`src/rtl/interrupt_sequencer.sv`:
```
// interrupt_sequencer: takes the bus at an instruction boundary to push PC/P and
// load the reset, NMI, IRQ or BRK vector into PC.
module interrupt_sequencer #(
  parameter logic [7:0]  STACK_PAGE   = 8'h01,
  parameter logic [15:0] NMI_VECTOR   = 16'hFFFA,
  parameter logic [15:0] RESET_VECTOR = 16'hFFFC,
  parameter logic [15:0] IRQ_VECTOR   = 16'hFFFE
) (
  input  logic        clk,
  input  logic        rst,
  input  logic        nmi_n,
  input  logic        irq_n,
  input  logic        brk,
  input  logic        boundary,
  input  logic        i_flag,
  input  logic [7:0]  status_in,
  input  logic [15:0] pc_in,
  input  logic [7:0]  sp_in,
  input  logic [7:0]  data_in,
  output logic        busy,
  output logic [15:0] address,
  output logic [7:0]  data_out,
  output logic        read_write,
  output logic        sp_dec,
  output logic        i_set,
  output logic        pc_load,
  output logic [15:0] pc_value,
  output logic [2:0]  fsm
);
  typedef enum logic [2:0] {IDLE, PUSH_PCH, PUSH_PCL, PUSH_P, VEC_L, VEC_H, RST_VL, RST_VH} state_e;
  typedef enum logic [1:0] {SRC_NMI, SRC_IRQ, SRC_BRK} src_e;
  state_e      state_q;
  src_e        src_q;
  logic        nmi_pending_q, nmi_prev_q;
  logic [7:0]  vec_lo_q;
  logic        take_irq, nmi_clr, pushing, vec_lo_st, vec_hi_st;
  logic [15:0] vec_base;
  assign take_irq = ~irq_n & ~i_flag;
  // a pending NMI is consumed either at a boundary or by hijacking an IRQ/BRK push
  assign nmi_clr = nmi_pending_q & ((state_q == IDLE & boundary) | (state_q == PUSH_P & src_q != SRC_NMI));
  always_ff @(posedge clk) begin
    if (!rst) begin
      state_q       <= RST_VL;
      src_q         <= SRC_IRQ;
      nmi_pending_q <= 1'b0;
      nmi_prev_q    <= 1'b1;
      vec_lo_q      <= 8'h00;
    end else begin
      nmi_prev_q    <= nmi_n;
      nmi_pending_q <= (nmi_prev_q & ~nmi_n) | (nmi_pending_q & ~nmi_clr);
      case (state_q)
        IDLE:
          if (boundary && (nmi_pending_q || take_irq || brk)) begin
            state_q <= PUSH_PCH;
            src_q   <= nmi_pending_q ? SRC_NMI : take_irq ? SRC_IRQ : SRC_BRK;
          end
        PUSH_PCH: state_q <= PUSH_PCL;
        PUSH_PCL: state_q <= PUSH_P;
        PUSH_P: begin
          state_q <= VEC_L;
          if (nmi_clr) src_q <= SRC_NMI;
        end
        VEC_L: begin
          state_q  <= VEC_H;
          vec_lo_q <= data_in;
        end
        VEC_H: state_q <= IDLE;
        RST_VL: begin
          state_q  <= RST_VH;
          vec_lo_q <= data_in;
        end
        RST_VH: state_q <= IDLE;
      endcase
    end
  end
  assign pushing   = state_q inside {PUSH_PCH, PUSH_PCL, PUSH_P};
  assign vec_lo_st = state_q inside {VEC_L, RST_VL};
  assign vec_hi_st = state_q inside {VEC_H, RST_VH};
  assign vec_base  = state_q inside {RST_VL, RST_VH} ? RESET_VECTOR :
                     src_q == SRC_NMI ? NMI_VECTOR : IRQ_VECTOR;
  assign busy       = state_q != IDLE;
  assign read_write = pushing;
  assign sp_dec     = pushing;
  assign i_set      = vec_lo_st;
  assign pc_load    = vec_hi_st;
  assign fsm        = state_q;
  assign address    = pushing ? {STACK_PAGE, sp_in} : vec_lo_st ? vec_base :
                      vec_hi_st ? vec_base + 16'd1 : 16'h0000;
  // pushed P always has bit5 set; B (bit4) marks a software BRK
  assign data_out   = state_q == PUSH_PCH ? pc_in[15:8] :
                      state_q == PUSH_PCL ? pc_in[7:0] :
                      state_q == PUSH_P ? {status_in[7:6], 1'b1, src_q == SRC_BRK, status_in[3:0]} : 8'h00;
  assign pc_value   = vec_hi_st ? {data_in, vec_lo_q} : 16'h0000;
endmodule
```
`config.mk`:
```
export PLATFORM = ihp-sg13g2
export DESIGN_NAME = interrupt_sequencer
export DESIGN_NICKNAME = d
export VERILOG_FILES = /design/src/rtl/interrupt_sequencer.sv
export SDC_FILE = /design/constraint.sdc
export NUM_CORES = 1
export LEC_CHECK = 0
export ABC_AREA = 1
export ABC_CLOCK_PERIOD_IN_PS = 1200
export BUFFER_PORTS_ARGS = -buffer_cell sg13g2_buf_1
export CORE_MARGIN = 20
export CORE_UTILIZATION = 42
export CTS_CLUSTER_DIAMETER = 100
export CTS_CLUSTER_SIZE = 4
export DETAILED_ROUTE_END_ITERATION = 12
export PLACE_DENSITY = 0.82
export SLEW_MARGIN = 20
export SYNTH_ARGS = -nofsm -noshare
export SYNTH_HDL_FRONTEND = slang
export SYNTH_SLANG_ARGS = --single-unit
```
`constraint.sdc`:
```
create_clock -name clk -period 1.2 [get_ports clk]
set_input_delay 0.12 -clock clk [delete_from_list [all_inputs] [get_ports clk]]
set_output_delay 0.12 -clock clk [all_outputs]
set_load 0.02 [all_outputs]
```
==> results of run 1 <==
## final timing paths
| path | startpoint | endpoint | slack, ns | cells after the start |
|---|---|---|---|---|
| min reg2reg | nmi_prev_q$_SDFF_PN1_ | nmi_pending_q$_SDFF_PN0_ | 0.29 | 2 |
| max | fsm[2]$_SDFFE_PN1P_ | data_out[4] | 0.11 | 6 |
| max reg2reg | fsm[2]$_SDFFE_PN1P_ | src_q[1]$_SDFFE_PN0P_ | 0.12 | 11 |
| min | data_in[1] | vec_lo_q[1]$_SDFFE_PN0P_ | 0.10 | 3 |
## power by group through the flow
stage	Combinational (mW)	Sequential [mW]	Clock, mW
global route	0.362	0.743	0.227
global placement	0.313	0.743	0
detailed placement	0.319	0.744	0
CTS	0.321	0.739	0.205
finish	0.326	0.739	0.201
floorplan	0.204	0.741	0
## kinds of logic (layout without fill, tap and decap cells)
family / count (synthesis) / after routing / share of synthesized area
AND/OR/NAND/NOR: 79 / 79 / 0.3396
buffers and inverters: 34 / 134 / 0.1254
AO/OA/AOI/OAI: 30 / 30 / 0.1525
flip-flops: 15 / 15 / 0.3789
other: 1 / 15 / 0.003742
## worst min-delay path, stage by stage
cell and delay (ns):
buf_1 0.05, inv_1 0.04, a21oi_1 0.05
## metal layers
layer	routed length [um]	GRT usage	share of wire
Metal2	3029	0.1765	0.56
Metal4	63	0	0.012
Metal5	0	0	0
Metal3	2332	0.09521	0.43
## state kept, by name, summed over array words and instances (netlist names)
register,count
fsm,3
nmi_pending_q,1
nmi_prev_q,1
src_q,2
vec_lo_q,8
## area by class of cell
cell class	instances	area, um2	area share
inverters	20	125.2	0.04481
clock buffers	5	45.36	0.01623
flip-flops and latches	15	740.3	0.2649
clock inverters	1	5.443	0.001948
tie cells	15	108.9	0.03896
repair buffers	108	803.8	0.2877
multi-input cells	109	965.3	0.3455
## what timing repair did
action | 4_1_cts | 5_1_grt
endpoints found under the setup margin | 21 | 20
gates resized for setup | 5 | 11
setup buffers | 2 | 2
pin swaps | 1 | 0
## through the flow
stage | cell area, um2 | instances | power (mW) | util
after floorplan | 2041 | 173 | 0.9456 | -
after global placement | 2676 | 263 | 1.056 | 0.6154
after detailed placement | 2676 | 263 | 1.063 | 0.6154
after CTS | 2752 | 271 | 1.265 | 0.6329
after global routing | 2794 | 273 | 1.332 | 0.6425
final | 2794 | 273 | 1.266 | 0.6425
## placed cells by master, fill, tap and decap left out
cell and instances:
buf_1 100, nand2_1 30, inv_1 18, tiehi 15, o21ai_1 14, nor2_1 12
nand3_1 12, buf_2 12, dfrbpq_1 12, nor2b_1 9, a21oi_1 9, a21o_1 6
nand2_2 5, nor2_2 4, dfrbpq_2 3, inv_2 2, nor3_1 2, nand3b_1 2
inv_8 1, a22oi_1 1, nor2b_2 1, nand2b_1 1, nor4_1 1, buf_4 1
==> qor.csv, run 1 <==
stage,metric,value,unit
die,Chip Height,108.0,um
place,Port Buf Inserts,92,
sta,unrepaired setup endpoints after global routing,no,
power_and_ir_drop,Logic pwr share,0.258,
die,number of well taps,0,
synthesis,"Distinct cells, synth",23,
worst_setup_path,critical path arrival,0.97,ns
cts,CTS H-tree lvls,2,
outcome,status,finished clean,
power_and_ir_drop,Leak,107.6,nW
cts,CTS root buf,buf_2,
sta,minimum clock period,1.089,ns
die,Die Width,108.0,um
sta,max-fanout violation count,0,
route,total routed wirelength,5.426,mm
cts,CTS Buf Count,5,
route,Post-DRT Antenna Nets,0,
route,Vias/cell,4.560,
cts,Clock Tree Buf Depth,2,
route,starting DRC count in detailed routing,56,
cts,clock latency on the worst-skew pair,0.18,ns
synthesis,Synth area leaders,"dfrbpq_1 (38%), nand2_1 (12%), o21ai_1 (6.5%), nand3_1 (5.6%), nor2_1 (5.2%)",
global_route,total grt overflow,0,
synthesis,Synth top area share,0.3789,
power_and_ir_drop,switching share of power,0.2701,
worst_setup_path,worst path cell trace,"inv_8, nand2_2, nor2_2, a22oi_1, nand2_1, buf_1",
place,HPWL Detailed,4.744,mm
synthesis,Post-Syn Area,1940,um2
worst_setup_path,Worst Setup End Kind,output port,
run,max_cap viols,0,
power_and_ir_drop,VDD IR-drop max,9.186,mV
die,Initial Util,0.4460,
worst_setup_path,Worst setup SP type,register,
cells_and_area,P&R area growth vs syn,44.06,%
place,Post-Place Worst Slack,0.1244,ns
worst_setup_path,CP Class,reg -> out,
sta,share of the clock period used by the worst path,0.9075,
worst_hold_path,Hold Path Class,in -> reg,
die,# rows,17,
synthesis,Syn. warnings,1,
cts,clock transition at the registers of the reported paths,0.05,ns
sta,setup TNS,0,ns
cells_and_area,layout cell share with drive strength beyond 1,0.1062,
power_and_ir_drop,P per Cell Area,453.2,nW/um2
worst_setup_path,Crit-path slowest cell,dfrbpq_2,
sta,worst hold slack,0.1042,ns
cells_and_area,Nets,321,
sta,Final Worst Setup Slack,0.1110,ns
die,Die ar.,11650,um2
global_route,global-route usage over all layers,0.06536,
global_route,initial antenna violation count,0,
die,area of the core,4349,um2
synthesis,Yosys reg bits,15,
global_route,largest net degree at the start of global routing,9,
power_and_ir_drop,clock share of power,0.158,
sta,Slew headroom,0.9231,
route,1st-pass router iterations,4,
sta,worst slew pin tran,0.1927,ns
cts,CTS tree,done,
worst_setup_path,"Max FO, Critical Path",8,
route,drt wl/cell,19.88,um
sta,final worst clock skew,0.003548,ns
worst_setup_path,Worst EP required,1.08,ns
synthesis,post-synthesis cell count,159,
synthesis,sequential fraction of the synthesis area,0.3789,
worst_setup_path,largest stage delay on the critical path,0.25,ns
worst_setup_path,worst path bufs/invs,2,
sta,final setup violation count,0,
cts,"Hold-fix buffers, CTS",0,
power_and_ir_drop,Seq pwr share,0.584,
die,IO Count,95,
place,gpl congestion,0.5299,
global_route,vias in the first global route,1218,
cells_and_area,ANT cells,0,
route,drt drc,0,
worst_setup_path,cell family with most CP delay,simple AND/OR/NAND/NOR gates,
synthesis,cell taking the most area after synthesis,dfrbpq_1,
power_and_ir_drop,Psw,0.3420,mW
route,Vias,1245,
power_and_ir_drop,cell internal pwr,0.9242,mW
cells_and_area,fillers,257,
synthesis,most frequent cell after synthesis,nand2_1,
sta,endpoints failing hold,0,
synthesis,Post-synth top flop,dfrbpq_1,
sta,Max Freq,918.3,MHz
cts,clk sinks,15,
synthesis,Commonest cells post-synth,"nand2_1 (31), inv_1 (18), dfrbpq_1 (15)",
synthesis,Mapped Avg Cell Area,12.20,um2
global_route,first-pass GRT wire length,7.992,mm
sta,max-slew violations,0,
No activity file was read; power rests on OpenSTA's default activity.
==> run 2: changes to the inputs <==
--- a/config.mk
+++ b/config.mk
@@ -8,6 +8,7 @@
 export ABC_AREA = 1
 export ABC_CLOCK_PERIOD_IN_PS = 1200
 export BUFFER_PORTS_ARGS = -buffer_cell sg13g2_buf_1
+export CORE_ASPECT_RATIO = 0.9
 export CORE_MARGIN = 20
 export CORE_UTILIZATION = 42
 export CTS_CLUSTER_DIAMETER = 100
==> run 2 against run 1 <==
Non-clock buffer count fell by 1. Total power is 4.9% higher. Routed wire length fell by 0.50%. Utilization grew 1.0 points. Maximum frequency is 1.5% lower. Die area is essentially flat. Combinational power hardly changed. Critical path depth fell by 1. Register-to-register slack improved by 0.08 ns. Largest cell class unchanged.
==> qor.csv, run 2 (synthesis gave the netlist of run 1 again) <==
stage,metric,value,unit,change
global_route,largest net degree at the start of global routing,9,,unchanged
sta,final worst clock skew,0.001321,ns,-0.002227 ns
worst_setup_path,"most used cell, CP",buf_1,,
worst_setup_path,worst path bufs/invs,3,,+1
sta,share of the clock period used by the worst path,0.9209,,+0.01345
route,Post-DRT Antenna Nets,0,,unchanged
route,drt drc,0,,unchanged
route,1st-pass router iterations,4,,unchanged
worst_setup_path,Worst setup SP type,register,,
place,Post-Place Worst Slack,0.1497,ns,+0.02533 ns
cts,clock latency on the worst-skew pair,0.17,ns,about the same
die,number of well taps,0,,unchanged
route,starting DRC count in detailed routing,72,,+29%
cells_and_area,fin util,0.6529,,+0.01040
worst_setup_path,cell family with most CP delay,buffers and inverters,,
sta,setup TNS,0,ns,unchanged
worst_setup_path,Crit-path slowest cell,dfrbpq_2,,
worst_setup_path,Worst Setup End Kind,output port,,
cts,Clock Tree Buf Depth,2,,unchanged
run,max_cap viols,0,,unchanged
cells_and_area,FF/Latch Area,740.3,um2,unchanged
sta,worst slew pin tran,0.2005,ns,+0.007716 ns
global_route,total grt overflow,0,,unchanged
worst_setup_path,"Max FO, Critical Path",8,,unchanged
cells_and_area,Top reg by flops,vec_lo_q,,
route,Vias/cell,4.614,,+1.2%
cells_and_area,ANT cells,0,,unchanged
die,area of the core,4297,um2,-1.2%
cells_and_area,fillers,242,,-5.8%
route,drt wl/cell,19.85,um,-0.13%
die,# rows,16,,-1
sta,final setup violation count,0,,unchanged
cells_and_area,P&R area growth vs syn,44.62,%,
worst_setup_path,worst path cell trace,"o21ai_1, inv_2, buf_1, a21o_1, buf_1",,
worst_setup_path,Worst EP required,1.08,ns,about the same
worst_setup_path,largest stage delay on the critical path,0.23,ns,-0.02 ns
cells_and_area,"commonest non-fill, non-tap cells in the layout","buf_1 (100), nand2_1 (31), inv_1 (18), tiehi (15), o21ai_1 (14)",,
place,gpl congestion,0.5803,,+9.5%
outcome,status,finished clean,,
die,IO Count,95,,unchanged
die,Die ar.,11660,um2,about the same
sta,endpoints failing hold,0,,unchanged
global_route,first-pass GRT wire length,8.078,mm,+1.1%
cts,CTS Buf Count,5,,unchanged
sta,unrepaired setup endpoints after global routing,no,,
cells_and_area,Nets,320,,-0.31%
die,Die Width,111.6,um,+3.4%
global_route,global-route usage over all layers,0.06371,,-0.001643
cells_and_area,max FFs per register,8,,unchanged
cts,CTS H-tree lvls,2,,unchanged
global_route,vias in the first global route,1243,,+2.1%
cts,clock transition at the registers of the reported paths,0.04,ns,about the same
cells_and_area,layout cell share with drive strength beyond 1,0.09559,,-0.01064
route,total routed wirelength,5.399,mm,-0.50%
sta,max-fanout violation count,0,,unchanged
sta,max-slew violations,0,,unchanged
cells_and_area,Multi-input gate area,958.0,um2,-0.75%
place,Port Buf Inserts,92,,unchanged
cts,CTS root buf,buf_4,,
power_and_ir_drop,Leak,105.6,nW,-1.9%
cts,CTS tree,done,,
sta,Slew headroom,0.9201,,-0.003077
worst_hold_path,Hold Path Class,in -> reg,,
sta,Max Freq,904.9,MHz,-1.5%
global_route,initial antenna violation count,0,,unchanged
die,Initial Util,0.4514,,+0.005462
cts,clk sinks,15,,unchanged
die,Chip Height,104.5,um,-3.2%
worst_setup_path,CP Class,reg -> out,,
route,Vias,1255,,+0.80%
sta,minimum clock period,1.105,ns,+0.01614 ns
power_and_ir_drop,P per Cell Area,473.7,nW/um2,+4.5%
place,HPWL Detailed,4.717,mm,-0.55%
power_and_ir_drop,VDD IR-drop max,4.103,mV,-55%
sta,Final Worst Setup Slack,0.09490,ns,-0.01614 ns
worst_setup_path,critical path arrival,0.99,ns,+0.02 ns
cells_and_area,"most common cell after layout, fill and taps aside",buf_1,,
==> run 2: cell type report <==
cell class              instances  area share
repair buffers                107      0.2833
clock buffers                   5     0.02587
multi-input cells             109      0.3415
flip-flops and latches         15      0.2639
tie cells                      15     0.03881
clock inverters                 1    0.001940
inverters                      20     0.04463
==> run 2: metrics by stage <==
step                cells  hold WS, ns  instance area, um2  total power, mW
floorplan             173       0.2230                2041           0.9456
global placement      264       0.2670                2684            1.057
detailed placement    264       0.2749                2684            1.062
CTS                   270       0.1115                2772            1.334
global route          272       0.1111                2805            1.400
finish                272       0.1156                2805            1.329
==> run 2: worst paths after layout <==
kind / start / slack (ns) / end / cells after the start
worst max register to register: fsm[0]$_SDFFE_PN0P_ / 0.20 / src_q[1]$_SDFFE_PN0P_ / 9
worst max-delay path: fsm[0]$_SDFFE_PN0P_ / 0.09 / address[5] / 5
worst min-delay path: data_in[4] / 0.12 / vec_lo_q[4]$_SDFFE_PN0P_ / 3
worst min register to register: nmi_prev_q$_SDFF_PN1_ / 0.28 / nmi_pending_q$_SDFF_PN0_ / 2
==> run 2: worst register-to-register path: stages (launching register included) <==
cell	delay [ns]
dfrbpq_2	0.24
nand2_2	0.10
nor2_2	0.10
buf_1	0.12
inv_2	0.05
nor2b_2	0.05
nand2_2	0.07
nand3_1	0.05
nand2_1	0.05
nor2b_1	0.05
==> run 2: power by group <==
part | switching, mW | internal [mW]
clock network | 0.110 | 0.155
logic | 0.200 | 0.123
registers | 0.0230 | 0.717
==> run 2: layer usage <==
metal	track usage	wire (um)	vias to the layer above
Metal1	-	-	722
Metal2	0.1719	3058	511
Metal3	0.09351	2233	22
Metal4	0	107	0
Metal5	0	0	-
==> run 2: timing repair <==
action,in CTS,in global routing
setup endpoints to repair,8,10
gates resized for setup,5,8
hold buffers,0,0
pin swaps,0,1
setup buffers,0,2
==> run 3: changes to the inputs <==
--- a/config.mk
+++ b/config.mk
@@ -15,6 +15,7 @@
 export CTS_CLUSTER_SIZE = 4
 export DETAILED_ROUTE_END_ITERATION = 12
 export PLACE_DENSITY = 0.82
+export SETUP_SLACK_MARGIN = 0.4
 export SLEW_MARGIN = 20
 export SYNTH_ARGS = -nofsm -noshare
 export SYNTH_HDL_FRONTEND = slang
==> run 3 against run 2 <==
Worst setup slack got worse by 0.053 ns. Critical path depth grew 2. Maximum frequency fell by 4.6%. Die area unchanged. Via count is 43% higher. First-iteration DRC count rose to 2.9 times the previous value. Sequential share of layout area decreased by 7.9 points. Clock-buffer cell count increased by 1. Flip-flop and latch count stayed put. Routed wire length is 79% higher. Utilization is 28 points higher. Register-to-register slack worse by 0.12 ns. Critical path type unchanged. Critical endpoint is now data_out[4]. Largest cell class is now non-clock buffers. Largest power group unchanged. Highest routed layer unchanged.
==> qor.csv, run 3 (synthesis gave the netlist of run 1 again) <==
stage,metric,value,unit,change
outcome,status,finished clean,,
cts,clock latency on the worst-skew pair,0.19,ns,+0.02 ns
worst_setup_path,CP Class,reg -> out,,
sta,endpoints failing hold,0,,unchanged
sta,setup TNS,0,ns,unchanged
cells_and_area,ANT cells,0,,unchanged
sta,final setup violation count,0,,unchanged
cts,clock transition at the registers of the reported paths,0.04,ns,about the same
sta,Slew headroom,0.9197,,about the same
power_and_ir_drop,Leak,75.38,nW,-29%
cells_and_area,FF/Latch Area,740.3,um2,unchanged
global_route,total grt overflow,0,,unchanged
route,starting DRC count in detailed routing,209,,+190%
global_route,global-route usage over all layers,0.08152,,+0.01781
worst_setup_path,Worst Setup End Kind,output port,,
cts,clk sinks,15,,unchanged
cts,Clock Tree Buf Depth,2,,unchanged
sta,worst hold slack,0.09909,ns,-0.01652 ns
route,Vias/cell,5.941,,+29%
route,Post-DRT Antenna Nets,0,,unchanged
die,Initial Util,0.4514,,unchanged
cells_and_area,"commonest non-fill, non-tap cells in the layout","buf_1 (71), buf_2 (34), nand2_1 (21), buf_8 (21), tiehi (15)",,
place,gpl congestion,0.5885,,+1.4%
cells_and_area,Top reg by flops,vec_lo_q,,
cells_and_area,Nets,350,,+9.4%
cells_and_area,fillers,95,,-61%
route,drt drc,0,,unchanged
worst_setup_path,Worst setup SP type,register,,
sta,max-slew violations,0,,unchanged
sta,max-fanout violation count,0,,unchanged
worst_hold_path,Hold Path Class,in -> reg,,
sta,minimum clock period,1.159,ns,+0.05348 ns
global_route,vias in the first global route,1473,,+19%
route,Vias,1800,,+43%
sta,unrepaired setup endpoints after global routing,yes,,
global_route,initial antenna violation count,0,,unchanged
global_route,first-pass GRT wire length,10.12,mm,+25%
cells_and_area,max FFs per register,8,,unchanged
sta,worst slew pin tran,0.2014,ns,+0.0008955 ns
die,area of the core,4297,um2,unchanged
cts,CTS H-tree lvls,2,,unchanged
cells_and_area,"most common cell after layout, fill and taps aside",buf_1,,
die,number of well taps,0,,unchanged
place,Port Buf Inserts,92,,unchanged
die,Chip Height,104.5,um,unchanged
cts,CTS Buf Count,5,,unchanged
cts,CTS root buf,buf_4,,
power_and_ir_drop,P per Cell Area,436.6,nW/um2,-7.8%
sta,final worst clock skew,0.002402,ns,+0.001081 ns
route,1st-pass router iterations,4,,unchanged
die,# rows,16,,unchanged
cells_and_area,layout cell share with drive strength beyond 1,0.4125,,+0.3170
die,IO Count,95,,unchanged
route,drt wl/cell,31.92,um,+61%
place,HPWL Detailed,4.824,mm,+2.3%
cells_and_area,P&R area growth vs syn,106.3,%,
run,max_cap viols,0,,unchanged
sta,share of the clock period used by the worst path,0.9655,,+0.04456
worst_setup_path,"Max FO, Critical Path",3,,-5
worst_setup_path,critical path arrival,1.04,ns,+0.05 ns
cts,CTS tree,done,,
power_and_ir_drop,VDD IR-drop max,4.347,mV,+5.9%
worst_setup_path,Worst EP required,1.08,ns,about the same
global_route,largest net degree at the start of global routing,9,,unchanged
cells_and_area,Multi-input gate area,1105,um2,+15%
route,total routed wirelength,9.672,mm,+79%
die,Die Width,111.6,um,unchanged
power_and_ir_drop,Tot Pwr,1.747,mW,+31%
place,Placed Instance Area,2731,um2,+1.8%
sta,Max Freq,863.1,MHz,-4.6%
cells_and_area,Final Cell Area,4001,um2,+43%
die,Die ar.,11660,um2,unchanged
==> run 3: changes by cell type in the layout (fill, tap and decap cells not counted), sizes merged <==
| cell | change |
|---|---|
| buf | +31 |
==> run 3: area by class of cell <==
| cell class | instances | area share |
|---|---|---|
| clock buffers | 6 | 0.01995 |
| repair buffers | 137 | 0.4562 |
| flip-flops and latches | 15 | 0.1850 |
| multi-input cells | 109 | 0.2762 |
| inverters | 20 | 0.03401 |
| tie cells | 15 | 0.02721 |
| clock inverters | 1 | 0.001361 |
==> run 3: worst paths after layout <==
kind | start | endpoint | slack, ns | cells after the start
worst max-delay path | fsm[2]$_SDFFE_PN1P_ | data_out[4] | 0.04 | 7
worst min-delay path | nmi_n | nmi_prev_q$_SDFF_PN1_ | 0.1 | 3
worst max register to register | fsm[2]$_SDFFE_PN1P_ | src_q[1]$_SDFFE_PN0P_ | 0.08 | 11
worst min register to register | nmi_prev_q$_SDFF_PN1_ | nmi_pending_q$_SDFF_PN0_ | 0.29 | 2
==> run 3: critical path: stages (launching register included) <==
cell and delay (ns):
dfrbpq_2 0.24, inv_8 0.04, nand2_2 0.07, nor2_2 0.13, buf_8 0.11, nand3_1 0.08
nand2_1 0.06, buf_2 0.11
==> run 3: stage by stage <==
step / worst slack, ns / instances / utilization
2_1_floorplan: 0.1959 / 173 / -
3_3_place_gp: 0.1712 / 262 / 0.6356
3_5_place_dp: 0.1658 / 262 / 0.6356
4_1_cts: 0.1673 / 295 / 0.8454
5_1_grt: -0.01503 / 303 / 0.9312
6_report: 0.04142 / 303 / 0.9312
==> run 3: metal layers <==
metal | wire [um] | part of all wire | track usage
Metal5 | 0 | 0 | 0
Metal2 | 4509 | 0.47 | 0.2212
Metal4 | 1533 | 0.16 | 0
Metal3 | 3628 | 0.38 | 0.1187
==> run 3: report_power, final <==
part,total [mW],switching [mW],internal [mW]
clock network,0.303,0.139,0.165
registers,0.742,0.0253,0.717
logic,0.701,0.318,0.384
total,1.75,0.482,1.26
==> run 3: what timing repair did <==
action                                  CTS  global route
endpoints found under the setup margin   55            60
endpoints found under the hold margin     0             0
setup buffers                            26             8
hold buffers                              0             0
gates resized for setup                 100            43
pin swaps                                13            18
